### config.mk
export PLATFORM = ihp-sg13g2
export DESIGN_NAME = perf_event_gen_flat
export DESIGN_NICKNAME = d
export VERILOG_FILES = /design/src/rtl/perf_event_gen_pkg.sv /design/src/rtl/perf_event_gen_if.sv /design/src/rtl/perf_event_gen_classify.sv /design/src/rtl/perf_event_gen.sv /design/src/flat_wrapper.sv
export SDC_FILE = /design/constraint.sdc
export NUM_CORES = 1
export LEC_CHECK = 0
export BUFFER_PORTS_ARGS = -buffer_cell sg13g2_buf_2
export CAP_MARGIN = 20
export CELL_PAD_IN_SITES_DETAIL_PLACEMENT = 0
export CELL_PAD_IN_SITES_GLOBAL_PLACEMENT = 2
export CORE_MARGIN = 20
export CORE_UTILIZATION = 21
export DETAILED_ROUTE_END_ITERATION = 16
export PLACE_DENSITY = 0.76
export SKIP_CTS_REPAIR_TIMING = 1
export SYNTH_ARGS = -nofsm -noshare
export SYNTH_HDL_FRONTEND = slang
export SYNTH_SLANG_ARGS = --single-unit
### constraint.sdc
create_clock -name clk -period 0.89 [get_ports clk]
set_clock_uncertainty 0.2 [all_clocks]
set_input_delay 0.1335 -clock clk [delete_from_list [all_inputs] [get_ports clk]]
set_output_delay 0.1335 -clock clk [all_outputs]
set_load 0.03 [all_outputs]
### src/rtl/perf_event_gen_pkg.sv
// perf_event_gen_pkg
//   Shared definitions for the performance event generator and the counter
//   unit that consumes its events: event selector codes (bit positions on
//   the event bus), RISC-V major opcodes used by the decoder, the trap
//   tracking state type and the misaligned-access helper.
package perf_event_gen_pkg;

    // Event selector codes; each value is also the bit index on the event bus.
    localparam int unsigned LOAD_INSTRUCTIONS  = 1;
    localparam int unsigned STORE_INSTRUCTIONS = 2;
    localparam int unsigned UNALIGNED_ACCESSES = 3;
    localparam int unsigned ARITH_INSTRUCTIONS = 4;
    localparam int unsigned TRAPS_TAKEN        = 5;
    localparam int unsigned INTERRUPTS_TAKEN   = 6;
    localparam int unsigned UNCOND_BRANCHES    = 7;
    localparam int unsigned COND_BRANCHES      = 8;
    localparam int unsigned TAKEN_BRANCHS      = 9;

    // Major opcodes, retire_instr[6:0].
    localparam logic [6:0] OPC_LOAD   = 7'b0000011;
    localparam logic [6:0] OPC_STORE  = 7'b0100011;
    localparam logic [6:0] OPC_OP     = 7'b0110011;
    localparam logic [6:0] OPC_OPIMM  = 7'b0010011;
    localparam logic [6:0] OPC_JAL    = 7'b1101111;
    localparam logic [6:0] OPC_JALR   = 7'b1100111;
    localparam logic [6:0] OPC_BRANCH = 7'b1100011;

    typedef enum logic [1:0] {
        IDLE    = 2'd0,
        IN_TRAP = 2'd1,
        IN_IRQ  = 2'd2
    } trap_state_t;

    // Access size comes from funct3[1:0]; size code 3 is treated as a word.
    function automatic logic is_unaligned(input logic [1:0] size, input logic [1:0] addr);
        logic res;
        case (size)
            2'b00:   res = 1'b0;
            2'b01:   res = addr[0];
            default: res = |addr;
        endcase
        return res;
    endfunction

endpackage

### src/rtl/perf_event_gen_if.sv
// EVENT_INT
//   Event bus from the event generator to the counter unit.
//   execute : one retired instruction in this cycle
//   events  : one-cycle event pulses, bit index = event selector code
interface EVENT_INT #(
    parameter int EVENT_W = 16
) ();
    logic               execute;
    logic [EVENT_W-1:0] events;

    modport out  (output execute, output events);
    modport sink (input  execute, input  events);
endinterface

### src/rtl/perf_event_gen_classify.sv
// perf_instr_classify
//   Purely combinational classification of one retiring instruction into
//   the retire-side event bits (load, store, unaligned, arith, branches).
//   Trap bits and bit 0 are always driven 0 here.
//   Ports: valid     - instruction retires this cycle
//          instr     - instruction word
//          addr      - effective address low bits (load/store only)
//          br_taken  - conditional branch resolved taken
//          events    - event vector, bit index = selector code
module perf_instr_classify
    import perf_event_gen_pkg::*;
#(
    parameter int EVENT_W = 16
) (
    input  logic               valid,
    input  logic [31:0]        instr,
    input  logic [1:0]         addr,
    input  logic               br_taken,
    output logic [EVENT_W-1:0] events
);

    logic [6:0] opcode;
    logic [1:0] size;
    logic       unused_instr_bits;

    assign opcode = instr[6:0];
    assign size   = instr[13:12];
    assign unused_instr_bits = ^{instr[31:14], instr[11:7]};

    always_comb begin
        events = '0;
        if (valid) begin
            case (opcode)
                OPC_LOAD: begin
                    events[LOAD_INSTRUCTIONS]  = 1'b1;
                    events[UNALIGNED_ACCESSES] = is_unaligned(size, addr);
                end
                OPC_STORE: begin
                    events[STORE_INSTRUCTIONS] = 1'b1;
                    events[UNALIGNED_ACCESSES] = is_unaligned(size, addr);
                end
                OPC_OP, OPC_OPIMM: events[ARITH_INSTRUCTIONS] = 1'b1;
                OPC_JAL, OPC_JALR: events[UNCOND_BRANCHES]    = 1'b1;
                OPC_BRANCH: begin
                    events[COND_BRANCHES] = 1'b1;
                    events[TAKEN_BRANCHS] = br_taken;
                end
                default: ;
            endcase
        end
    end

endmodule

### src/rtl/perf_event_gen.sv
// perf_event_gen
//   Turns retire and trap activity into registered one-cycle event pulses
//   for the performance counter unit. A trap tracking FSM makes a trap
//   entry sequence that holds trap_taken for several cycles count once.
//   Ports: clk, rst (async, active low)
//          retire_valid/instr/mem_addr/br_taken - retiring instruction
//          trap_taken, trap_is_irq              - trap entry and its cause
//          mret_retired                         - MRET completed (with retire_valid)
//          event_bus                            - execute + events[EVENT_W-1:0]
module perf_event_gen
    import perf_event_gen_pkg::*;
#(
    parameter int EVENT_W = 16
) (
    input  logic        clk,
    input  logic        rst,
    input  logic        retire_valid,
    input  logic [31:0] retire_instr,
    input  logic [1:0]  retire_mem_addr,
    input  logic        retire_br_taken,
    input  logic        trap_taken,
    input  logic        trap_is_irq,
    input  logic        mret_retired,
    EVENT_INT.out       event_bus
);

    trap_state_t        state_q, state_d;
    logic               trap_q, trap_d;
    logic               execute_q, execute_d;
    logic [EVENT_W-1:0] events_q, events_d;
    logic [EVENT_W-1:0] retire_events;
    logic               trap_pulse, irq_pulse;
    logic               mret_ok;

    perf_instr_classify #(.EVENT_W(EVENT_W)) u_classify (
        .valid    (retire_valid),
        .instr    (retire_instr),
        .addr     (retire_mem_addr),
        .br_taken (retire_br_taken),
        .events   (retire_events)
    );

    assign mret_ok = mret_retired & retire_valid;

    // Trap FSM: pulse on entry from IDLE, or on a fresh 0->1 of trap_taken
    // while still inside a previous trap (nested trap).
    always_comb begin
        state_d    = state_q;
        trap_pulse = 1'b0;
        irq_pulse  = 1'b0;
        case (state_q)
            IDLE: begin
                if (trap_taken) begin
                    trap_pulse = 1'b1;
                    irq_pulse  = trap_is_irq;
                    state_d    = trap_is_irq ? IN_IRQ : IN_TRAP;
                end
            end
            IN_TRAP, IN_IRQ: begin
                if (!trap_taken || mret_ok) begin
                    state_d = IDLE;
                end else if (!trap_q) begin
                    trap_pulse = 1'b1;
                    irq_pulse  = trap_is_irq;
                    state_d    = trap_is_irq ? IN_IRQ : IN_TRAP;
                end
            end
            default: state_d = IDLE;
        endcase
    end

    always_comb begin
        trap_d    = trap_taken;
        execute_d = retire_valid;
        events_d  = retire_events;
        events_d[TRAPS_TAKEN]      = trap_pulse;
        events_d[INTERRUPTS_TAKEN] = irq_pulse;
        events_d[0]                = 1'b0;
    end

    always_ff @(posedge clk or negedge rst) begin
        if (!rst) begin
            state_q   <= IDLE;
            trap_q    <= 1'b0;
            execute_q <= 1'b0;
            events_q  <= '0;
        end else begin
            state_q   <= state_d;
            trap_q    <= trap_d;
            execute_q <= execute_d;
            events_q  <= events_d;
        end
    end

    assign event_bus.execute = execute_q;
    assign event_bus.events  = events_q;

endmodule

### src/flat_wrapper.sv
// flat-port wrapper written by rule: the top's interface ports become plain ports
module perf_event_gen_flat import perf_event_gen_pkg::*;
#(
    parameter int EVENT_W = 16
)
  (clk, rst, retire_valid, retire_instr, retire_mem_addr, retire_br_taken, trap_taken, trap_is_irq, mret_retired, event_bus_execute, event_bus_events);
  EVENT_INT #(.EVENT_W(EVENT_W)) event_bus_i ();
  input  logic clk;
  input  logic rst;
  input  logic retire_valid;
  input  logic [31:0] retire_instr;
  input  logic [1:0] retire_mem_addr;
  input  logic retire_br_taken;
  input  logic trap_taken;
  input  logic trap_is_irq;
  input  logic mret_retired;
  output wire logic [$bits(event_bus_i.execute)-1:0] event_bus_execute;
  output wire logic [$bits(event_bus_i.events)-1:0] event_bus_events;
  assign event_bus_execute = event_bus_i.execute;
  assign event_bus_events = event_bus_i.events;
  perf_event_gen #(.EVENT_W(EVENT_W)) u_core (.clk(clk), .rst(rst), .retire_valid(retire_valid), .retire_instr(retire_instr), .retire_mem_addr(retire_mem_addr), .retire_br_taken(retire_br_taken), .trap_taken(trap_taken), .trap_is_irq(trap_is_irq), .mret_retired(mret_retired), .event_bus(event_bus_i));
endmodule
After elaboration in Yosys (flattened, before gate mapping) --
Cells that the tools add are included.
Storage, ports and cells: logic and storage cells 49, flip-flop bits (word level) 13, input bits 41
Operators by class: reduce and logical (&&, ||, !) cells 10, bitwise logic cells 1, mux-type cells 22, eq/ne operators 12
Operator list (count):
- == test 7 bit (second input constant) | 3
- == test 7 x 6 -> 1 bit (second input constant) | 2
- 2-to-1 mux 1 bit | 11
- 2-to-1 mux 2 bit | 5
- OR reduction 2 bit | 5
- == test 7 x 2 -> 1 bit (second input constant) | 1
- == test 7 x 5 -> 1 bit (second input constant) | 1
- case mux 1 bit (2 select lines) | 3
- == test 2 x 1 -> 1 bit (second input constant) | 2
- logical NOT 2 bit | 2
- 2-to-1 mux 4 bit | 1
- case mux 2 bit (2 select lines) | 1
- 2-to-1 mux 3 bit | 1
- != test 3 bit (second input constant) | 1
- == test 2 bit (second input constant) | 1
- != test 2 bit (second input constant) | 1
- AND reduction 2 bit | 1
- AND 1 bit | 1
- logical NOT 1 bit | 1
- logical OR 1 bit | 1

Logic depth before layout (Yosys ltp) --
Gate-level depths: netlist (run 1).
depth after elaboration 4, depth in mapped cells 3

By module --
A second synthesis (run 1) with hierarchy kept.
Second synthesis, totals: cell total of the unflattened synthesis 68, area total of the unflattened synthesis 1371.7 µm²
By module, submodules not included:
- perf_event_gen | area an instance 1126.7 µm², cells an instance 41, times used 1, sequential area each 930.8 µm²
- perf_instr_classify | area an instance 244.9 µm², cells an instance 27, times used 1, sequential area each 0.0 µm²

Worst setup path before layout (run 1) --
No wires, ideal clock.
kind input to register, start point input port retire_instr[3], end point register u_core.events_q[3], in the netlist u_core.event_bus.events[3], required time 0.569 ns, path buffers 0, setup time 0.121 ns, slack 0.054 ns, arrival 0.515 ns, cell stages on the path 3, cells stage by stage or2_1 > nor4_2 > nor2b_1
Between the ends: longest elaborated chain between the ends 4
Ends and longest elaborated chain:
- start, declared | line flat_wrapper.sv:11 | input logic [31:0] retire_instr;
- == test 7 x 6 -> 1 bit or == test 7 x 2 -> 1 bit (tied branches) | line perf_event_gen_classify.sv:33 | case (opcode)
- OR reduction 2 bit (no line) *
- 2-to-1 mux 1 bit *
- 2-to-1 mux 4 bit * | line perf_event_gen_classify.sv:32 | if (valid) begin
- named net u_core.retire_events[3] | line perf_event_gen.sv:31 | logic [EVENT_W-1:0] retire_events;
- end signal, assigned | line perf_event_gen.sv:91 | events_q <= events_d;
- end, declared | line perf_event_gen.sv:30 | logic [EVENT_W-1:0] events_q, events_d;
Mark *: on every way through the listed nets, which the timed path passes. The rest lies on a longest branch. A chain may end at the register's enable or synchronous reset.

Worst setup path in the final report (run 1) --
start point input port trap_taken, end point register u_core.state_q[1]
Between the ends: longest elaborated chain between the ends 4
Ends and longest elaborated chain:
- start, declared | line flat_wrapper.sv:14 | input logic trap_taken;
- logical NOT 1 bit | line perf_event_gen.sv:60 | if (!trap_taken || mret_ok) begin
- logical OR 1 bit | line perf_event_gen.sv:60
- 2-to-1 mux 2 bit or != test 3 bit (tied branches)
- case mux 2 bit (2 select lines) or AND reduction 2 bit (tied branches)
- end signal, assigned | line perf_event_gen.sv:88 | state_q <= state_d;
- end, declared | line perf_event_gen.sv:27 | trap_state_t state_q, state_d;
Several ways; a longest one is shown, not always the timed one.

==> results of run 1 <==
==> report_power, final <==
group          internal (W)  switching [W]
combinational     0.0000690      0.0000805
sequential         0.000822      0.0000161
clock              0.000127       0.000109
total               0.00102       0.000205
==> cell families (layout without fill, tap and decap cells) <==
logic type,count (synthesis),in the layout,share of synthesized area
AND/OR/NAND/NOR,30,30,0.283
flip-flops,13,13,0.606
buffers and inverters,9,44,0.0587
AO/OA/AOI/OAI,5,5,0.0449
other,1,7,0.00691
==> area by class of cell <==
| type | instances | share of cell area |
|---|---|---|
| clock inverter | 1 | 0.00365 |
| sequential | 13 | 0.430 |
| inverter | 2 | 0.00729 |
| timing repair buffer | 38 | 0.265 |
| tie | 7 | 0.0340 |
| clock buffer | 3 | 0.0292 |
| multi-input combinational | 35 | 0.231 |
==> layer usage <==
layer | share of wire | wire, µm | track usage
Metal2 | 0.57 | 1260 | 0.0628
Metal3 | 0.42 | 918 | 0.0367
Metal4 | 0.0077 | 17 | 0
Metal5 | 0 | 0 | 0
==> flip-flops by register name, summed over array words and instances, names as in the netlist <==
signal,count
u_core.event_bus.events,9
u_core.event_bus.execute,1
u_core.state_q,2
u_core.trap_q,1
==> cell usage in the layout, fill, tap and decap left out <==
master	synthesis	routed
sg13g2_inv_1	2	3
sg13g2_dfrbpq_1	13	10
sg13g2_buf_4	0	3
sg13g2_or2_1	2	2
sg13g2_a22oi_1	1	1
sg13g2_buf_1	7	4
sg13g2_tielo	1	7
sg13g2_o21ai_1	2	2
sg13g2_dfrbpq_2	0	3
sg13g2_nor4_1	2	2
sg13g2_nand2_2	1	1
sg13g2_nand4_1	3	3
sg13g2_nor2b_1	6	6
sg13g2_and2_1	2	2
sg13g2_nor2_1	2	2
sg13g2_dlygate4sd3_1	0	6
sg13g2_nor4_2	2	2
sg13g2_buf_2	0	27
sg13g2_a21oi_1	2	2
sg13g2_buf_8	0	1
sg13g2_nand2b_1	2	2
sg13g2_nand3_1	4	4
sg13g2_nand2_1	4	4
==> worst max-delay path: stages <==
cell	delay, ns
sg13g2_buf_2	0.07
sg13g2_dlygate4sd3_1	0.39
sg13g2_nand3_1	0.05
sg13g2_nand3_1	0.09
==> final timing paths <==
path | start | end | slack, ns | cells after the start
max | trap_taken | u_core.state_q[1]$_DFFE_PN0P_ | 0.008 | 4
min | retire_valid | u_core.event_bus.execute$_DFF_PN0_ | -0.13 | 1
max reg2reg | u_core.state_q[1]$_DFFE_PN0P_ | u_core.state_q[1]$_DFFE_PN0P_ | 0.07 | 3
min reg2reg | u_core.trap_q$_DFF_PN0_ | u_core.state_q[0]$_DFFE_PN0P_ | 0.15 | 2
max in group asynchronous | rst | u_core.event_bus.events[5]$_DFF_PN0_ | 0.05 | 2
min in group asynchronous | rst | u_core.event_bus.events[9]$_DFF_PN0_ | 0.02 | 2
==> per-stage QoR <==
step | power, W | setup slack (ns)
floorplan | 0.000915 | 0.0543
global placement | 0.000973 | -0.0591
detailed placement | 0.000976 | -0.0479
CTS | 0.00121 | 0.0210
global route | 0.00127 | -0.00968
finish | 0.00122 | 0.00762
==> report_table.html, run 1 <==
<table>
<tr><th>Metric</th><th>Value</th></tr>
<tr><th colspan="2">Floorplan</th></tr>
<tr><td>Chip height</td><td>111 µm</td></tr>
<tr><td>Die boundary width</td><td>111 µm</td></tr>
<tr><td>Core region area</td><td>4800 µm²</td></tr>
<tr><td>Die area</td><td>12300 µm²</td></tr>
<tr><td>Standard-cell row count</td><td>18</td></tr>
<tr><td>Top-level I/O count</td><td>58</td></tr>
<tr><td>Starting density of the core</td><td>0.219</td></tr>
<tr><td>Tap Count</td><td>0</td></tr>
<tr><th colspan="2">Place</th></tr>
<tr><td>Final HPWL from detailed placement</td><td>1850 µm</td></tr>
<tr><td>Cell area after placement</td><td>1340 µm²</td></tr>
<tr><td>Routability congestion estimate from global placement</td><td>0.496</td></tr>
<tr><td>Cell Count Post-Placement</td><td>89</td></tr>
<tr><td>Port-buffer cells</td><td>27</td></tr>
<tr><th colspan="2">Worst setup path</th></tr>
<tr><td>Setup crit end kind</td><td>flop</td></tr>
<tr><td>Worst endpoint required time</td><td>0.74 ns</td></tr>
<tr><td>Data arrival time at the worst-slack endpoint</td><td>0.73 ns</td></tr>
<tr><td>Category of the most critical setup path</td><td>input port to flop</td></tr>
<tr><td>Worst setup SP type</td><td>input port</td></tr>
<tr><td>Biggest fanout along the worst timing path</td><td>4</td></tr>
<tr><th colspan="2">Cells and area</th></tr>
<tr><td>Sequential Area</td><td>642 µm²</td></tr>
<tr><td>Count of filler cells inserted in the layout</td><td>328</td></tr>
<tr><td>Net count of the finished layout</td><td>141</td></tr>
<tr><td>Total area of multi-input combinational cells</td><td>345 µm²</td></tr>
<tr><td>Post-layout instance area</td><td>1490 µm²</td></tr>
<tr><td>End-of-flow core utilization</td><td>0.311</td></tr>
<tr><td>Number of antenna diodes</td><td>0</td></tr>
<tr><td>Non-filler instance count after layout</td><td>99</td></tr>
<tr><td>Area Overhead vs Synth</td><td>42.1%</td></tr>
<tr><td>Share of layout cells above drive strength 1</td><td>0.374</td></tr>
<tr><th colspan="2">GRT</th></tr>
<tr><td>Antenna violations before repair</td><td>0</td></tr>
<tr><td>Global-route wire length before repair</td><td>3180 µm</td></tr>
<tr><td>Total global routing overflow</td><td>0</td></tr>
<tr><td>Maximum number of pins on one net before global-route repair</td><td>9</td></tr>
<tr><td>Overall routing resource usage</td><td>0.0240</td></tr>
<tr><td>Vias in the first global route</td><td>491</td></tr>
<tr><th colspan="2">Outcome</th></tr>
<tr><td>Status</td><td>complete, but fails checks</td></tr>
<tr><td>Violations in the final reports</td><td>hold timing</td></tr>
<tr><th colspan="2">Clocking</th></tr>
<tr><td>Clock Sink Count</td><td>13</td></tr>
<tr><td>CTS clock-pin slew for the worst setup and hold paths</td><td>0.04 ns</td></tr>
<tr><td>Clock tree from TritonCTS</td><td>built</td></tr>
<tr><td>Clk Latency, worst-skew pair</td><td>0.17 ns</td></tr>
<tr><td>CTS root buffer</td><td>sg13g2_buf_4</td></tr>
<tr><td>Level count of the clock H-tree</td><td>1</td></tr>
<tr><td>Number of buffers on the longest clock path</td><td>2</td></tr>
<tr><td>Number of buffers created by CTS</td><td>3</td></tr>
<tr><th colspan="2">Power</th></tr>
<tr><td>IR Drop Worst-Case VDD</td><td>1470 µV</td></tr>
<tr><td>Power density over the cells</td><td>819 nW/µm²</td></tr>
<tr><td>Leakage power of the design</td><td>213 nW</td></tr>
<tr><th colspan="2">Yosys</th></tr>
<tr><td>Post-Synthesis Cells</td><td>58</td></tr>
<tr><td>Most frequently used cell type in the post-synthesis netlist</td><td>sg13g2_dfrbpq_1</td></tr>
<tr><td>Largest area contributor in the synthesized netlist</td><td>sg13g2_dfrbpq_1</td></tr>
<tr><td>Commonest cells in the synthesized netlist</td><td>sg13g2_dfrbpq_1 (13), sg13g2_buf_1 (7), sg13g2_nor2b_1 (6), sg13g2_nand2_1 (4), sg13g2_nand3_1 (4)</td></tr>
<tr><td>Number of synthesized register bits</td><td>13</td></tr>
<tr><td>Yosys Warn Count</td><td>1</td></tr>
<tr><td>Prevailing post-synth register cell</td><td>sg13g2_dfrbpq_1</td></tr>
<tr><td>Sequential area share after synthesis</td><td>0.606</td></tr>
<tr><td>Top-area cell type share of the netlist area</td><td>0.606</td></tr>
<tr><td>Count of distinct cell types in the synthesized netlist</td><td>18</td></tr>
<tr><td>Synth Cell Area</td><td>1050 µm²</td></tr>
<tr><td>Cells taking the most area after synthesis</td><td>sg13g2_dfrbpq_1 (61%), sg13g2_nor2b_1 (5.2%), sg13g2_buf_1 (4.8%), sg13g2_nor4_2 (4.1%), sg13g2_nand3_1 (3.5%)</td></tr>
<tr><td>Avg Cell Area, Syn</td><td>18.1 µm²</td></tr>
<tr><th colspan="2">Timing</th></tr>
<tr><td>Worst Tran Pin Value</td><td>0.143 ns</td></tr>
<tr><td>Setup TNS</td><td>0 ns</td></tr>
<tr><td>Highest clock rate</td><td>1130 MHz</td></tr>
<tr><td>Final number of max-transition violations</td><td>0</td></tr>
<tr><td>Max-fanout violation count</td><td>0</td></tr>
<tr><td>Min Tclk post-route</td><td>0.882 ns</td></tr>
<tr><td>Hold Violations, Final</td><td>7</td></tr>
<tr><td>Rel. slew slack</td><td>0.943</td></tr>
<tr><td>Final hold slack</td><td>-0.130 ns</td></tr>
<tr><td>Final setup viols</td><td>0</td></tr>
<tr><td>Final worst path period share</td><td>0.991</td></tr>
<tr><th colspan="2">Min path</th></tr>
<tr><td>Worst min-delay path category</td><td>input port to flop</td></tr>
<tr><th colspan="2">Route</th></tr>
<tr><td>Routed vias/inst</td><td>4.95</td></tr>
<tr><td>Post-Route WL</td><td>2190 µm</td></tr>
<tr><td>First-iteration detailed-routing DRC count</td><td>15</td></tr>
<tr><td>Routed length per placed instance</td><td>22.2 µm</td></tr>
<tr><td>Iteration count of the initial detailed-routing pass</td><td>4</td></tr>
<tr><td>Detailed-route via count</td><td>490</td></tr>
<tr><td>Count of nets left with antenna violations after detail routing</td><td>0</td></tr>
<tr><td>Residual DRC count</td><td>0</td></tr>
<tr><th colspan="2">Job</th></tr>
<tr><td>Number of max-cap violations</td><td>0</td></tr>
</table>
Power figures use the tool's default switching activity.
==> run 2, diff against run 1 <==
CORE_UTILIZATION = 23   (was 21)
GPL_TIMING_DRIVEN = 0   (was default)
PLACE_DENSITY = 0.83   (was 0.76)
SLEW_MARGIN = 15   (was default)
clock period = 1.1 ns   (was 0.89 ns; I/O delays follow)
==> report_table.html, run 2 (same netlist as run 1, synthesis figures left out) <==
<table>
<tr><th>Metric</th><th>Value</th></tr>
<tr><th colspan="2">Clocking</th></tr>
<tr><td>Clk Latency, worst-skew pair</td><td>0.17 ns</td></tr>
<tr><td>CTS clock-pin slew for the worst setup and hold paths</td><td>0.07 ns</td></tr>
<tr><td>Number of buffers on the longest clock path</td><td>2</td></tr>
<tr><td>Clock Sink Count</td><td>13</td></tr>
<tr><td>Clock tree from TritonCTS</td><td>built</td></tr>
<tr><td>Number of buffers created by CTS</td><td>3</td></tr>
<tr><td>Level count of the clock H-tree</td><td>1</td></tr>
<tr><td>CTS root buffer</td><td>sg13g2_buf_2</td></tr>
<tr><th colspan="2">GRT</th></tr>
<tr><td>Overall routing resource usage</td><td>0.0286</td></tr>
<tr><td>Highest-utilization routing layer at the global route stage</td><td>Metal2</td></tr>
<tr><td>Global-route wire length before repair</td><td>3380 µm</td></tr>
<tr><td>Metal2 routing resource usage after global routing</td><td>0.0737</td></tr>
<tr><td>Antenna violations before repair</td><td>0</td></tr>
<tr><td>Vias in the first global route</td><td>491</td></tr>
<tr><td>Metal4 Track Usage GR</td><td>0</td></tr>
<tr><td>Maximum number of pins on one net before global-route repair</td><td>9</td></tr>
<tr><td>Metal3 Use GR</td><td>0.0446</td></tr>
<tr><td>Total global routing overflow</td><td>0</td></tr>
<tr><th colspan="2">Worst setup path</th></tr>
<tr><td>Category of the most critical setup path</td><td>input port to flop</td></tr>
<tr><td>Critical register-to-register path startpoint</td><td>u_core.state_q[1]$_DFFE_PN0P_</td></tr>
<tr><td>Number of cell instances on the worst register-to-register path</td><td>3</td></tr>
<tr><td>Biggest fanout along the worst timing path</td><td>8</td></tr>
<tr><td>Setup crit end kind</td><td>flop</td></tr>
<tr><td>Worst reg-to-reg setup slack</td><td>0.23 ns</td></tr>
<tr><td>Worst setup SP type</td><td>input port</td></tr>
<tr><td>Worst endpoint required time</td><td>0.96 ns</td></tr>
<tr><td>Worst flop-to-flop path endpoint</td><td>u_core.state_q[1]$_DFFE_PN0P_</td></tr>
<tr><td>Worst setup path end</td><td>u_core.state_q[0]$_DFFE_PN0P_</td></tr>
<tr><td>Data arrival time at the worst-slack endpoint</td><td>0.94 ns</td></tr>
<tr><td>Launch point of the worst path</td><td>trap_taken</td></tr>
<tr><th colspan="2">Place</th></tr>
<tr><td>Final HPWL from detailed placement</td><td>1930 µm</td></tr>
<tr><td>Cell Count Post-Placement</td><td>93</td></tr>
<tr><td>Routability congestion estimate from global placement</td><td>0.523</td></tr>
<tr><td>Port-buffer cells</td><td>27</td></tr>
<tr><td>Pre-CTS worst setup slack</td><td>0.111 ns</td></tr>
<tr><th colspan="2">Route</th></tr>
<tr><td>Post-Route WL</td><td>2480 µm</td></tr>
<tr><td>Iteration count of the initial detailed-routing pass</td><td>4</td></tr>
<tr><td>First-iteration detailed-routing DRC count</td><td>15</td></tr>
<tr><td>Routed vias/inst</td><td>5.09</td></tr>
<tr><td>Detailed-route via count</td><td>550</td></tr>
<tr><td>Residual DRC count</td><td>0</td></tr>
<tr><td>Count of nets left with antenna violations after detail routing</td><td>0</td></tr>
<tr><td>Routed length per placed instance</td><td>23.0 µm</td></tr>
<tr><th colspan="2">Floorplan</th></tr>
<tr><td>Core region area</td><td>4320 µm²</td></tr>
<tr><td>Die boundary width</td><td>108 µm</td></tr>
<tr><td>Starting density of the core</td><td>0.243</td></tr>
<tr><td>Chip height</td><td>108 µm</td></tr>
<tr><td>Tap Count</td><td>0</td></tr>
<tr><td>Die area</td><td>11600 µm²</td></tr>
<tr><td>Top-level I/O count</td><td>58</td></tr>
<tr><td>Standard-cell row count</td><td>17</td></tr>
<tr><th colspan="2">Cells and area</th></tr>
<tr><td>Share of layout cells above drive strength 1</td><td>0.306</td></tr>
<tr><td>Commonest non-fill, non-tap cells in the layout</td><td>sg13g2_buf_2 (30), sg13g2_dfrbpq_1 (13), sg13g2_dlygate4sd3_1 (11), sg13g2_buf_1 (9), sg13g2_tielo (7)</td></tr>
<tr><td>Non-filler instance count after layout</td><td>108</td></tr>
<tr><td>Commonest non-fill, non-tap cell in the layout</td><td>sg13g2_buf_2</td></tr>
<tr><td>Area Overhead vs Synth</td><td>49.1%</td></tr>
<tr><td>Flip-flop count of the largest register after layout</td><td>9</td></tr>
<tr><td>Number of antenna diodes</td><td>0</td></tr>
<tr><td>Net count of the finished layout</td><td>150</td></tr>
<tr><td>Count of filler cells inserted in the layout</td><td>289</td></tr>
<tr><th colspan="2">Job</th></tr>
<tr><td>Number of max-cap violations</td><td>0</td></tr>
<tr><th colspan="2">Min path</th></tr>
<tr><td>Worst min-delay path category</td><td>input port to flop</td></tr>
<tr><th colspan="2">Power</th></tr>
<tr><td>Combinational share of power</td><td>0.138</td></tr>
<tr><td>Sequential cell fraction of total power</td><td>0.704</td></tr>
<tr><td>Net switching component of the power</td><td>0.000174 W</td></tr>
<tr><td>Share of total power consumed by net switching</td><td>0.183</td></tr>
<tr><td>Leakage power of the design</td><td>179 nW</td></tr>
<tr><td>Int Pwr</td><td>0.000777 W</td></tr>
<tr><td>Power density over the cells</td><td>607 nW/µm²</td></tr>
<tr><td>IR Drop Worst-Case VDD</td><td>1090 µV</td></tr>
<tr><td>Proportion of power drawn by the clock network</td><td>0.158</td></tr>
<tr><th colspan="2">Timing</th></tr>
<tr><td>Smallest setup slack after layout</td><td>0.0236 ns</td></tr>
<tr><td>Min Tclk post-route</td><td>1.08 ns</td></tr>
<tr><td>Final hold slack</td><td>-0.00162 ns</td></tr>
<tr><td>Final worst path period share</td><td>0.979</td></tr>
<tr><td>Hold Violations, Final</td><td>1</td></tr>
<tr><td>Final setup viols</td><td>0</td></tr>
<tr><td>Worst Tran Pin Value</td><td>0.210 ns</td></tr>
<tr><td>Rel. slew slack</td><td>0.916</td></tr>
<tr><td>Highest clock rate</td><td>929 MHz</td></tr>
<tr><td>Max-fanout violation count</td><td>0</td></tr>
<tr><td>Final number of max-transition violations</td><td>0</td></tr>
<tr><th colspan="2">Outcome</th></tr>
<tr><td>Violations in the final reports</td><td>hold timing</td></tr>
<tr><td>Status</td><td>complete, but fails checks</td></tr>
</table>
[run 2: cell count changes in the layout (fill, tap and decap cells not counted), moves of 3 or more]
cell,delta
sg13g2_dfrbpq_1,+3
sg13g2_buf_4,-3
sg13g2_dfrbpq_2,-3
sg13g2_buf_1,+5
sg13g2_buf_2,+3
sg13g2_dlygate4sd3_1,+5
[run 2: power by group through the flow]
stage,logic [W],clock network [W],registers (W)
6_report,0.000131,0.000150,0.000669
5_1_grt,0.000145,0.000173,0.000668
4_1_cts,0.000109,0.000154,0.000668
3_5_place_dp,0.000108,0,0.000681
3_3_place_gp,0.000105,0,0.000681
2_1_floorplan,0.0000525,0,0.000688
[run 2: how the worst min path moves through the flow]
stage / startpoint / end / slack [ns] / cells past startpoint
after global routing: retire_instr[4] / u_core.event_bus.events[1]$_DFF_PN0_ / -0.01 / 3
after global placement: retire_valid / u_core.event_bus.execute$_DFF_PN0_ / 0.09 / 1
after detailed placement: retire_valid / u_core.event_bus.execute$_DFF_PN0_ / 0.09 / 1
after CTS: retire_valid / u_core.event_bus.execute$_DFF_PN0_ / -0.10 / 1
after floorplan: retire_valid / u_core.event_bus.execute$_DFF_PN0_ / -0.003 / 0
final: retire_mem_addr[0] / u_core.event_bus.events[3]$_DFF_PN0_ / -0.002 / 3
[run 2: final cells by class]
cell class	instances	area (µm²)	share of cell area
Inverter	2	10.9	0.00695
Tie cell	7	50.8	0.0324
Buffer	7	50.8	0.0324
Multi-Input combinational cell	35	345	0.220
Timing Repair Buffer	40	439	0.280
Sequential cell	13	637	0.407
Clock buffer	3	27.2	0.0174
Clock inverter	1	5.44	0.00348
[run 2: metrics by stage]
| step | instance area [µm²] | total power [W] | setup TNS [ns] | utilization |
|---|---|---|---|---|
| after floorplan | 1090 | 0.000740 | 0 | - |
| after global placement | 1340 | 0.000786 | 0 | 0.310 |
| after detailed placement | 1350 | 0.000789 | 0 | 0.313 |
| after CTS | 1390 | 0.000931 | 0 | 0.321 |
| after global routing | 1570 | 0.000986 | -0.00155 | 0.363 |
| final | 1570 | 0.000951 | 0 | 0.363 |
[run 2: metal layers]
layer,vias to the layer above,part of all wire,routed length (µm)
Metal3,12,0.47,1170
Metal4,0,0.022,55
Metal2,243,0.51,1260
Metal5,-,0,0
Metal1,295,-,-
[run 2: worst max-delay path, stage by stage]
cell	delay (ns)
sg13g2_dlygate4sd3_1	0.36
sg13g2_buf_2	0.12
sg13g2_nor2b_1	0.14
sg13g2_nand3_1	0.10
sg13g2_nand3_1	0.05
